$ cat config.mk
export PLATFORM = ihp-sg13g2
export DESIGN_NAME = ram_port_initiator
export DESIGN_NICKNAME = d
export VERILOG_FILES = /design/src/rtl/mem_pkg.sv /design/src/rtl/ram_port_initiator_load_align.sv /design/src/rtl/ram_port_initiator.sv
export SDC_FILE = /design/constraint.sdc
export NUM_CORES = 1
export LEC_CHECK = 0
export ABC_AREA = 1
export BUFFER_PORTS_ARGS = -buffer_cell sg13g2_buf_4
export CAP_MARGIN = 20
export CORE_MARGIN = 20
export CORE_UTILIZATION = 29
export CTS_CLUSTER_DIAMETER = 80
export CTS_CLUSTER_SIZE = 4
export DETAILED_ROUTE_END_ITERATION = 12
export GPL_TIMING_DRIVEN = 0
export MAX_ROUTING_LAYER = Metal4
export PLACE_DENSITY_LB_ADDON = 0.2
export SYNTH_ARGS = -nofsm -noshare
export SYNTH_HDL_FRONTEND = slang
export SYNTH_HIERARCHICAL = 1
export SYNTH_SLANG_ARGS = --single-unit
$ cat constraint.sdc
create_clock -name CLK -period 3.29 [get_ports CLK]
set_clock_uncertainty 0.15 [all_clocks]
set_input_delay 0.658 -clock CLK [delete_from_list [all_inputs] [get_ports CLK]]
set_output_delay 0.658 -clock CLK [all_outputs]
set_load 0.02 [all_outputs]
$ cat src/rtl/mem_pkg.sv
// mem_pkg: shared access-size and FSM state types plus the byte-lane mask helper
package mem_pkg;
  typedef enum logic [1:0] {SZ_BYTE, SZ_HALF, SZ_WORD, SZ_DWORD} size_t;
  typedef enum logic [1:0] {IDLE, ISSUE, CAPTURE, RESP} state_t;
  function automatic logic [31:0] lane_mask(input logic [1:0] size, input logic [31:0] off);
    return ((32'd1 << (32'd1 << size)) - 32'd1) << off;
  endfunction
endpackage

$ cat src/rtl/ram_port_initiator_load_align.sv
// load_align: right-justifies, masks and sign/zero-extends a RAM word for a sized load
module load_align
  import mem_pkg::*;
#(
  parameter int Wordsz = 32,
  parameter int Bytesz = 8,
  parameter int Bpw    = 4
) (
  input  logic [Wordsz-1:0]        raw,
  input  logic [$clog2(Bpw)-1:0]   off,
  input  size_t                    size,
  input  logic                     sgn,
  output logic [Wordsz-1:0]        data
);
  logic [Wordsz-1:0] sh;
  int nb;
  logic msb;
  always_comb begin
    data = '0;
    sh = raw >> (Bytesz * int'(off));
    nb = Bytesz << size;
    nb = nb > Wordsz ? Wordsz : nb;
    msb = sgn & sh[$clog2(Wordsz)'(nb - 1)];
    for (int i = 0; i < Wordsz; i++) data[i] = i < nb ? sh[i] : msb;
  end
endmodule

$ cat src/rtl/ram_port_initiator.sv
// ram_port_initiator: sized byte-addressed load/store to word RAM port with registered outputs
module ram_port_initiator
  import mem_pkg::*;
#(
  parameter int Bufsz   = 1024,
  parameter int Wordsz  = 32,
  parameter int Bytesz  = 8,
  parameter int Addrsz  = $clog2(Bufsz),
  parameter int Bpw     = Wordsz / Bytesz,
  parameter int Baddrsz = Addrsz + $clog2(Bpw)
) (
  input  logic               CLK,
  input  logic               RST,
  input  logic               REQ_VALID,
  output logic               REQ_READY,
  input  logic               REQ_WRITE,
  input  logic [1:0]         REQ_SIZE,
  input  logic               REQ_SIGNED,
  input  logic [Baddrsz-1:0] REQ_ADDR,
  input  logic [Wordsz-1:0]  REQ_DATA,
  output logic               RSP_VALID,
  input  logic               RSP_READY,
  output logic [Wordsz-1:0]  RSP_DATA,
  output logic               RSP_FAULT,
  output logic [Addrsz-1:0]  RAM_ADDR,
  output logic [Bpw-1:0]     RAM_W_SEL,
  output logic [Wordsz-1:0]  RAM_IN,
  input  logic [Wordsz-1:0]  RAM_OUT
);
  localparam int Ob = $clog2(Bpw);
  state_t state, state_n;
  logic wr_q, sgn_q;
  size_t sz_q;
  logic [Ob-1:0] off_q, off;
  logic [Addrsz-1:0] waddr, addr_n;
  logic accept, fault, go, ready_n, valid_n, fault_n;
  logic [Wordsz-1:0] aligned, data_n, in_n;
  logic [Bpw-1:0] wsel_n;
  assign off = REQ_ADDR[Ob-1:0];
  assign waddr = REQ_ADDR[Baddrsz-1:Ob];
  assign accept = state == IDLE && REQ_VALID;
  assign fault = int'(REQ_SIZE) > Ob || (int'(off) & ((1 << REQ_SIZE) - 1)) != 0;
  assign go = accept && !fault;
  load_align #(.Wordsz(Wordsz), .Bytesz(Bytesz), .Bpw(Bpw)) u_align (
    .raw(RAM_OUT), .off(off_q), .size(sz_q), .sgn(sgn_q), .data(aligned)
  );
  always_ff @(posedge CLK) begin
    if (RST) begin
      state <= IDLE;
      REQ_READY <= 1'b1;
      RSP_VALID <= 1'b0;
      RSP_DATA <= '0;
      RSP_FAULT <= 1'b0;
      RAM_ADDR <= '0;
      RAM_W_SEL <= '0;
      RAM_IN <= '0;
      wr_q <= 1'b0;
      sgn_q <= 1'b0;
      sz_q <= SZ_BYTE;
      off_q <= '0;
    end else begin
      state <= state_n;
      REQ_READY <= ready_n;
      RSP_VALID <= valid_n;
      RSP_DATA <= data_n;
      RSP_FAULT <= fault_n;
      RAM_ADDR <= addr_n;
      RAM_W_SEL <= wsel_n;
      RAM_IN <= in_n;
      if (accept) begin
        wr_q <= REQ_WRITE;
        sgn_q <= REQ_SIGNED;
        sz_q <= size_t'(REQ_SIZE);
        off_q <= off;
      end
    end
  end
  always_comb
    state_n = state == IDLE    ? (accept ? (fault ? RESP : ISSUE) : IDLE) :
              state == ISSUE   ? (wr_q ? RESP : CAPTURE) :
              state == CAPTURE ? RESP :
              (RSP_READY ? IDLE : RESP);
  // next-cycle values of the registered outputs
  always_comb begin
    ready_n = state_n == IDLE;
    valid_n = state_n == RESP;
    data_n = state == CAPTURE ? aligned : state == RESP && !RSP_READY ? RSP_DATA : '0;
    fault_n = accept ? fault : state == RESP && !RSP_READY ? RSP_FAULT : 1'b0;
    addr_n = go ? waddr : RAM_ADDR;
    wsel_n = go && REQ_WRITE ? Bpw'(lane_mask(REQ_SIZE, 32'(off))) : '0;
    in_n = go && REQ_WRITE ? REQ_DATA << (Bytesz * int'(off)) : RAM_IN;
  end
endmodule
==> results of run 1 <==
[final timing paths]
path / start / endpoint / slack [ns] / cells past startpoint
max: off_q[0] / RSP_DATA[9] / 1.35 / 13
min: sz_q[0] / sz_q[0] / 0.15 / 2
max reg2reg: off_q[0] / RSP_DATA[9] / 1.35 / 13
min reg2reg: sz_q[0] / sz_q[0] / 0.15 / 2
[synthesized netlist by cell type]
cell,instances
mux2_1,7
a22oi_1,39
nor2_2,5
o21ai_1,31
buf_16,2
nor2b_2,1
nor3_1,12
buf_1,23
and2_1,1
nand2b_1,23
buf_8,3
nor3_2,1
nand2_1,181
nor2b_1,20
nand2_2,16
buf_4,2
nand3_1,72
a21oi_1,30
inv_2,3
nand3b_1,1
nor2_1,66
tiehi,1
inv_8,1
dfrbpq_1,89
inv_1,47
buf_2,22
[area by class of cell]
| class | instances | area, µm² |
|---|---|---|
| repair buffers | 211 | 2700 |
| flip-flops and latches | 89 | 4360 |
| clock inverters | 7 | 38.1 |
| clock buffers | 17 | 749 |
| inverters | 51 | 296 |
| tie cells | 89 | 646 |
| multi-input cells | 506 | 4330 |
| fillers | 2075 | 18500 |
| plain buffers | 52 | 557 |
[critical path, stage by stage, from the launching register on]
cell	delay (ns)
dfrbpq_1	0.22
buf_16	0.10
buf_1	0.20
inv_8	0.05
buf_2	0.09
buf_1	0.18
buf_2	0.14
buf_1	0.18
nand2_1	0.11
a21oi_1	0.09
o21ai_1	0.12
nand2_1	0.06
a22oi_1	0.07
nor2_1	0.06
[metal layers]
metal / routed length (µm) / global-route usage / vias to the layer above / part of all wire
Metal5: 0 / - / - / 0
Metal4: 462 / 0 / 0 / 0.017
Metal3: 12500 / 0.123 / 80 / 0.47
Metal2: 13700 / 0.174 / 2305 / 0.51
Metal1: - / - / 2887 / -
[per-stage QoR]
stage / cell area, µm² / hold slack [ns] / total power [mW]
2_1_floorplan: 10200 / 0.126 / 1.92
3_3_place_gp: 12500 / 0.141 / 2.14
3_5_place_dp: 12900 / 0.143 / 2.17
4_1_cts: 13700 / 0.152 / 3.27
5_1_grt: 13700 / 0.172 / 3.38
6_report: 13700 / 0.150 / 3.24
[registers in the layout (all words and copies together) (netlist names)]
signal / flops
REQ_READY: 1
RAM_IN: 32
RAM_ADDR: 10
RAM_W_SEL: 4
sz_q: 2
off_q: 2
state: 2
RSP_DATA: 32
wr_q: 1
RSP_VALID: 1
RSP_FAULT: 1
sgn_q: 1
[cell families after synthesis]
logic type / after synthesis
simple gates: 399
other cells: 1
compound gates: 100
mux: 7
buf+inv: 103
flops: 89
[report_power, final]
group	internal (mW)	switching (mW)	total, mW
logic	0.251	0.323	0.574
registers	1.55	0.0272	1.58
clock network	0.734	0.352	1.09
total	2.54	0.702	3.24
==> flow_summary.yaml, run 1 <==
logic_synthesis:
  synth-seq-cells: 89
  synth_top_area_cell: "dfrbpq_1"
  synth_top_cell_area_share: 0.457
  synth-simple-area-share: 0.338
  synth_comb_area_leader: "simple AND/OR/NAND/NOR gates"
  synth_area_leaders: "dfrbpq_1 46%, nand2_1 14%, nand3_1 6.8%"
  synth-seq-area-share: 0.457
  synth_mux_area_frac: 0.0133
  syn_avg_cell_area_um2: 13.7
  syn_area_um2: 9550
  syn_inst: 699
  synth_warnings: 4
  synth_xor_area_frac: 0
  synth_compound_area_frac: 0.102
  ys_types: 26
worst_setup_path:
  critPathLaunchType: "register"
  cp_max_fo: 8
  critical_path_class: "register to register"
  endpoint_kind: "register"
  arrival_ns: 1.97
  cp_data_required_time_ns: 3.32
timing:
  hold_viol: 0
  setup_violations: 0
  rsz0062_at_grt: "no"
  maxSlewHeadroom: 0.874
  fin_setup_tns_ns: 0
  setup_slack_ns: 1.35
  min_period_ns: 1.94
  drv_fanout: 1
  worst_slew_pin_slew_ns: 0.315
  finalCritPeriodShare: 0.590
  slew_violations: 0
  clock.fmax_mhz: 515
min_path:
  hp-class: "register to register"
placed_design:
  dpl_worst_slack_ns: 1.16
  portBuffers: 161
  dp_hpwl_mm: 22.3
  place_congestion: 0.704
  dp_cells: 998
grt:
  first_global_vias: 5594
  antenna_found_initial: 0
  track_usage: 0.101
  grt.overflow.total: 0
  grt_max_degree: 17
  grt_pass1_wl_mm: 39.4
finish:
  final_cells: 1022
  n_antenna_cell: 0
  post-route-util: 0.425
  final_common_cell: "nand2_1"
  layout_common_cells: "181 x nand2_1, 163 x buf_4, 89 x dfrbpq_1, 89 x tiehi, 73 x buf_1"
  nNetsFinal: 1101
  layout-drive-gt1-share: 0.229
  area_delta_synth_final_pct: 43.2
floorplan:
  die_w_um: 221
  fp.dieH_um: 221
  io_pins: 165
  taps: 0
  start_util: 0.297
  core_area_um2: 32100
  die-area_um2: 49000
  row_count: 47
drt:
  wl_per_cell_um: 26.0
  firstDrtPassIters: 4
  postRouteAntennaNets: 0
  vias: 5272
  drtIter0Drc: 200
  vias_per_cell: 5.16
  drcViolationCount: 0
  finalWirelength_mm: 26.6
power:
  powerDensity_nw_per_um2: 237
  ir_drop_v: 0.00402
  p_leak_nw: 1240
clocking:
  cts_max_level: 4
  cts_setup_buffers: 0
  cts_tree: "built"
  clkSlewWorstSetupHoldPaths_ns: 0.03
  cts_made_buffers: 17
  cts_resized: 0
  cts_hold_buf: 0
  clk_path_buf_depth: 2
  cts.sinks: 89
  worstSkewPairLatency_ns: 0.30
  cts_root_buf: "buf_8"
flow_run:
  cap_violations: 0
status:
  status: "complete, but fails checks"
  failed_checks: "max-fanout violations"
Power figures use the tool's default switching activity.
==> inputs of run 2 (changes only) <==
==> constraint.sdc (replaced) <==
create_clock -name CLK -period 2 [get_ports CLK]
set_clock_uncertainty 0.15 [all_clocks]
set_input_delay 0.4 -clock CLK [delete_from_list [all_inputs] [get_ports CLK]]
set_output_delay 0.4 -clock CLK [all_outputs]
set_load 0.02 [all_outputs]
==> flow_summary.yaml, run 2 (same netlist as run 1, synthesis figures left out) <==
clocking:
  cts_tree: "built"
  cts_setup_buffers: 0
  clkSlewWorstSetupHoldPaths_ns: 0.03
  cts_root_buf: "buf_8"
  cts_hold_buf: 0
  cts.sinks: 89
  clk_path_buf_depth: 2
  worstSkewPairLatency_ns: 0.30
  cts_max_level: 4
  cts_resized: 0
  cts_made_buffers: 17
finish:
  final.fill_count: 2074
  layout-drive-gt1-share: 0.232
  reg_top3: "RAM_IN: 32 flops, RSP_DATA: 32 flops, RAM_ADDR: 10 flops"
  area_delta_synth_final_pct: 43.3
  final_common_cell: "nand2_1"
  multiInputGateArea_um2: 4330
  n_antenna_cell: 0
  nNetsFinal: 1101
  post-route-util: 0.426
  layout_common_cells: "181 x nand2_1, 163 x buf_4, 89 x dfrbpq_1, 89 x tiehi, 72 x nand3_1"
  regArea_um2: 4360
grt:
  grt_max_degree: 17
  grt_pass1_wl_mm: 39.4
  first_global_vias: 5594
  track_usage: 0.101
  antenna_found_initial: 0
  grt.overflow.total: 0
floorplan:
  core_area_um2: 32100
  row_count: 47
  die_w_um: 221
  die-area_um2: 49000
  io_pins: 165
  fp.dieH_um: 221
  start_util: 0.297
  taps: 0
status:
  failed_checks: "max-fanout violations"
  status: "complete, but fails checks"
timing:
  clock.fmax_mhz: 558
  hold_viol: 0
  maxSlewHeadroom: 0.873
  worst_slew_pin_slew_ns: 0.318
  finalCritPeriodShare: 0.896
  drv_fanout: 1
  fin_setup_tns_ns: 0
  slew_violations: 0
  min_period_ns: 1.79
  rsz0062_at_grt: "no"
  setup_violations: 0
power:
  seqPwrFrac: 0.488
  pwr-share-comb: 0.177
  switching_power_mw: 1.15
  p_int_mw: 4.18
  ir_drop_v: 0.00662
  p_leak_nw: 1240
  pwr-share-clk: 0.335
  powerDensity_nw_per_um2: 390
  switching_share: 0.216
worst_setup_path:
  critPathLaunchType: "register"
  endpoint_kind: "register"
  cp_max_fo: 8
  cp_data_required_time_ns: 2.03
  arrival_ns: 1.82
  critical_path_class: "register to register"
drt:
  postRouteAntennaNets: 0
  wl_per_cell_um: 26.0
  vias_per_cell: 5.13
  finalWirelength_mm: 26.6
  drcViolationCount: 0
  firstDrtPassIters: 4
  vias: 5246
  drtIter0Drc: 185
min_path:
  hp-class: "input pin to register"
placed_design:
  portBuffers: 161
  place_congestion: 0.704
  dp_hpwl_mm: 22.3
flow_run:
  cap_violations: 0
-- run 2: changes by cell type in the layout (fill, tap and decap cells not counted) --
cell   change
buf_1      -3
buf_2      +3
-- run 2: critical path, stage by stage, from the launching register on --
cell	delay, ns
dfrbpq_1	0.23
buf_16	0.10
buf_2	0.16
inv_8	0.04
buf_2	0.09
buf_1	0.16
buf_2	0.13
buf_1	0.15
o21ai_1	0.17
nand2b_1	0.11
nand2_2	0.05
a22oi_1	0.08
nor2_1	0.04
-- run 2: layer usage --
metal	vias to the layer above	wire, µm	GRT usage
Metal2	2296	13700	0.174
Metal3	65	12500	0.123
Metal1	2885	-	-
Metal4	0	446	0
Metal5	-	0	-
-- run 2: stage by stage --
stage | setup WS, ns | cells | total power [mW] | cell area (µm²) | hold WS (ns)
after CTS | 0.0607 | 1022 | 5.39 | 13700 | 0.0667
after global routing | 0.0589 | 1022 | 5.55 | 13700 | 0.0640
after global placement | 0.374 | 948 | 3.52 | 12500 | 0.141
after floorplan | 0.679 | 787 | 3.16 | 10200 | 0.126
after detailed placement | 0.0744 | 998 | 3.57 | 12900 | 0.143
final | 0.208 | 1022 | 5.33 | 13700 | 0.0896
-- run 2: layout make-up --
type,instances,share of cell area
multi-input combinational,506,0.316
sequential,89,0.319
tie,89,0.0472
timing repair buffer,211,0.198
inverter,51,0.0216
buffer,52,0.0407
clock inverter,7,0.00279
clock buffer,17,0.0548
-- run 2: worst paths after layout --
path | start | endpoint | slack [ns] | cells past startpoint
hold / removal | RST | RSP_DATA[21] | 0.09 | 2
hold reg to reg | sz_q[0] | sz_q[0] | 0.15 | 2
setup reg to reg | off_q[0] | RSP_DATA[18] | 0.21 | 12
setup / recovery | off_q[0] | RSP_DATA[18] | 0.21 | 12
-- run 2: power groups by stage --
stage	sequential (mW)	clock (mW)	combinational, mW
after floorplan	2.66	0	0.501
final	2.60	1.79	0.946
after CTS	2.60	1.83	0.951
after detailed placement	2.62	0	0.946
after global routing	2.61	1.90	1.05
after global placement	2.62	0	0.903
==> inputs of run 3 (changes only) <==
--- a/config.mk
+++ b/config.mk
@@ -9,13 +9,15 @@
 export BUFFER_PORTS_ARGS = -buffer_cell sg13g2_buf_4
 export CAP_MARGIN = 20
 export CORE_MARGIN = 20
-export CORE_UTILIZATION = 29
+export CORE_UTILIZATION = 43
+export CTS_BUF_LIST = sg13g2_buf_2 sg13g2_buf_4 sg13g2_buf_8
 export CTS_CLUSTER_DIAMETER = 80
 export CTS_CLUSTER_SIZE = 4
 export DETAILED_ROUTE_END_ITERATION = 12
 export GPL_TIMING_DRIVEN = 0
 export MAX_ROUTING_LAYER = Metal4
 export PLACE_DENSITY_LB_ADDON = 0.2
+export RECOVER_POWER = 100
 export SYNTH_ARGS = -nofsm -noshare
 export SYNTH_HDL_FRONTEND = slang
 export SYNTH_HIERARCHICAL = 1
==> flow_summary.yaml, run 3 (same netlist as run 1, synthesis figures left out) <==
placed_design:
  portBuffers: 161
  dpl_worst_slack_ns: 0.120
  dp_hpwl_mm: 20.7
  place_congestion: 0.724
  dp_cells: 998
  place_area_um2: 12900
worst_setup_path:
  critical_path_class: "register to register"
  arrival_ns: 1.81
  cp_max_fo: 8
  rr_endpoint: "RSP_DATA[8]"
  reg2regPathDepth: 13
  cp_data_required_time_ns: 1.96
  rr_startpoint: "off_q[0]"
  rrSetupSlack_ns: 0.16
  critPathLaunchType: "register"
  endpoint_kind: "register"
drt:
  firstDrtPassIters: 4
  drtIter0Drc: 209
  vias: 5402
  vias_per_cell: 5.29
  finalWirelength_mm: 24.6
  drcViolationCount: 0
  wl_per_cell_um: 24.1
  postRouteAntennaNets: 0
finish:
  post-route-util: 0.590
  nNetsFinal: 1101
  final_cells: 1022
  reg_top3: "RAM_IN: 32 flops, RSP_DATA: 32 flops, RAM_ADDR: 10 flops"
  stdcell_area_um2: 12600
  layout_common_cells: "187 x nand2_1, 166 x buf_1, 89 x dfrbpq_1, 89 x tiehi, 82 x buf_4"
  n_antenna_cell: 0
  final_common_cell: "nand2_1"
  layout-drive-gt1-share: 0.131
  area_delta_synth_final_pct: 32.0
status:
  status: "complete, but fails checks"
  failed_checks: "max-fanout violations"
clocking:
  cts_max_level: 4
  cts_setup_buffers: 0
  cts_root_buf: "buf_8"
  cts.sinks: 89
  cts_made_buffers: 17
  cts_tree: "built"
  worstSkewPairLatency_ns: 0.23
  clkSlewWorstSetupHoldPaths_ns: 0.03
  clk_path_buf_depth: 2
timing:
  slew_violations: 0
  finalCritPeriodShare: 0.922
  rsz0062_at_grt: "no"
  setup_violations: 0
  setup_slack_ns: 0.157
  clock.fmax_mhz: 543
  worst_slew_pin_slew_ns: 0.487
  maxSlewHeadroom: 0.806
  hold_viol: 0
  min_period_ns: 1.84
  hold-worst-slack_ns: 0.145
  drv_fanout: 1
  fin_setup_tns_ns: 0
min_path:
  holdPathStages: 2
  worstHoldEndpoint: "RSP_DATA[22]"
  min_from: "RST"
  hp-class: "input pin to register"
floorplan:
  core_area_um2: 21400
  taps: 0
  die_w_um: 189
  die-area_um2: 35700
  row_count: 38
  io_pins: 165
  start_util: 0.447
  fp.dieH_um: 189
grt:
  grt_busiest_layer: "Metal2"
  grt_max_degree: 17
  first_global_vias: 5566
  use_metal2: 0.238
  metal3_usage: 0.146
  grt.overflow.total: 0
  grt_pass1_wl_mm: 37.8
  use_metal4: 0.00162
  antenna_found_initial: 0
  track_usage: 0.130
power:
  p_leak_nw: 601
  ir_drop_v: 0.00455
  powerDensity_nw_per_um2: 360
  total_power_mw: 4.53
flow_run:
  cap_violations: 0
==> run 3: report_power, final <==
part / switching [mW] / total (mW) / internal [mW]
Sequential: 0.0394 / 2.59 / 2.55
Clock: 0.456 / 1.09 / 0.629
Combinational: 0.512 / 0.855 / 0.343
==> run 3: final cells by class <==
cell class,count,area (µm²)
clock inverter,7,38.1
buffer,52,454
inverter,51,296
timing repair buffer,211,2110
clock buffer,17,401
sequential,89,4360
tie,89,646
fill,1265,8770
multi-input combinational,506,4300
==> run 3: metal layers <==
layer	part of all wire	up-vias	wire, µm
Metal5	0	-	0
Metal4	0.035	0	850
Metal3	0.44	123	10800
Metal2	0.53	2394	12900
Metal1	-	2885	-
==> run 3: worst max-delay path, stage by stage (launching register included) <==
cell and delay, ns:
dfrbpq_1 0.21, buf_16 0.09, buf_2 0.14, inv_8 0.04, buf_2 0.09, buf_1 0.17, buf_1 0.14, buf_1 0.19
nand2_1 0.12, a21oi_1 0.10, o21ai_1 0.09, nand2_1 0.07, a22oi_1 0.07, nor2_1 0.06
==> run 3: worst max path at each step <==
stage	cells past startpoint	endpoint	slack [ns]	start
floorplan	11	RSP_DATA[16]	0.68	RAM_OUT[15]
global placement	8	RAM_IN[1]	0.40	REQ_VALID
detailed placement	12	RSP_DATA[17]	0.12	off_q[0]
CTS	12	RSP_DATA[17]	0.12	off_q[0]
global route	13	RSP_DATA[8]	0.02	off_q[0]
finish	13	RSP_DATA[8]	0.16	off_q[0]
==> run 3: what timing repair did <==
action	4_1_cts	5_1_grt
resized for setup	0	1
endpoints found under the setup margin	0	2
hold buffers	0	0
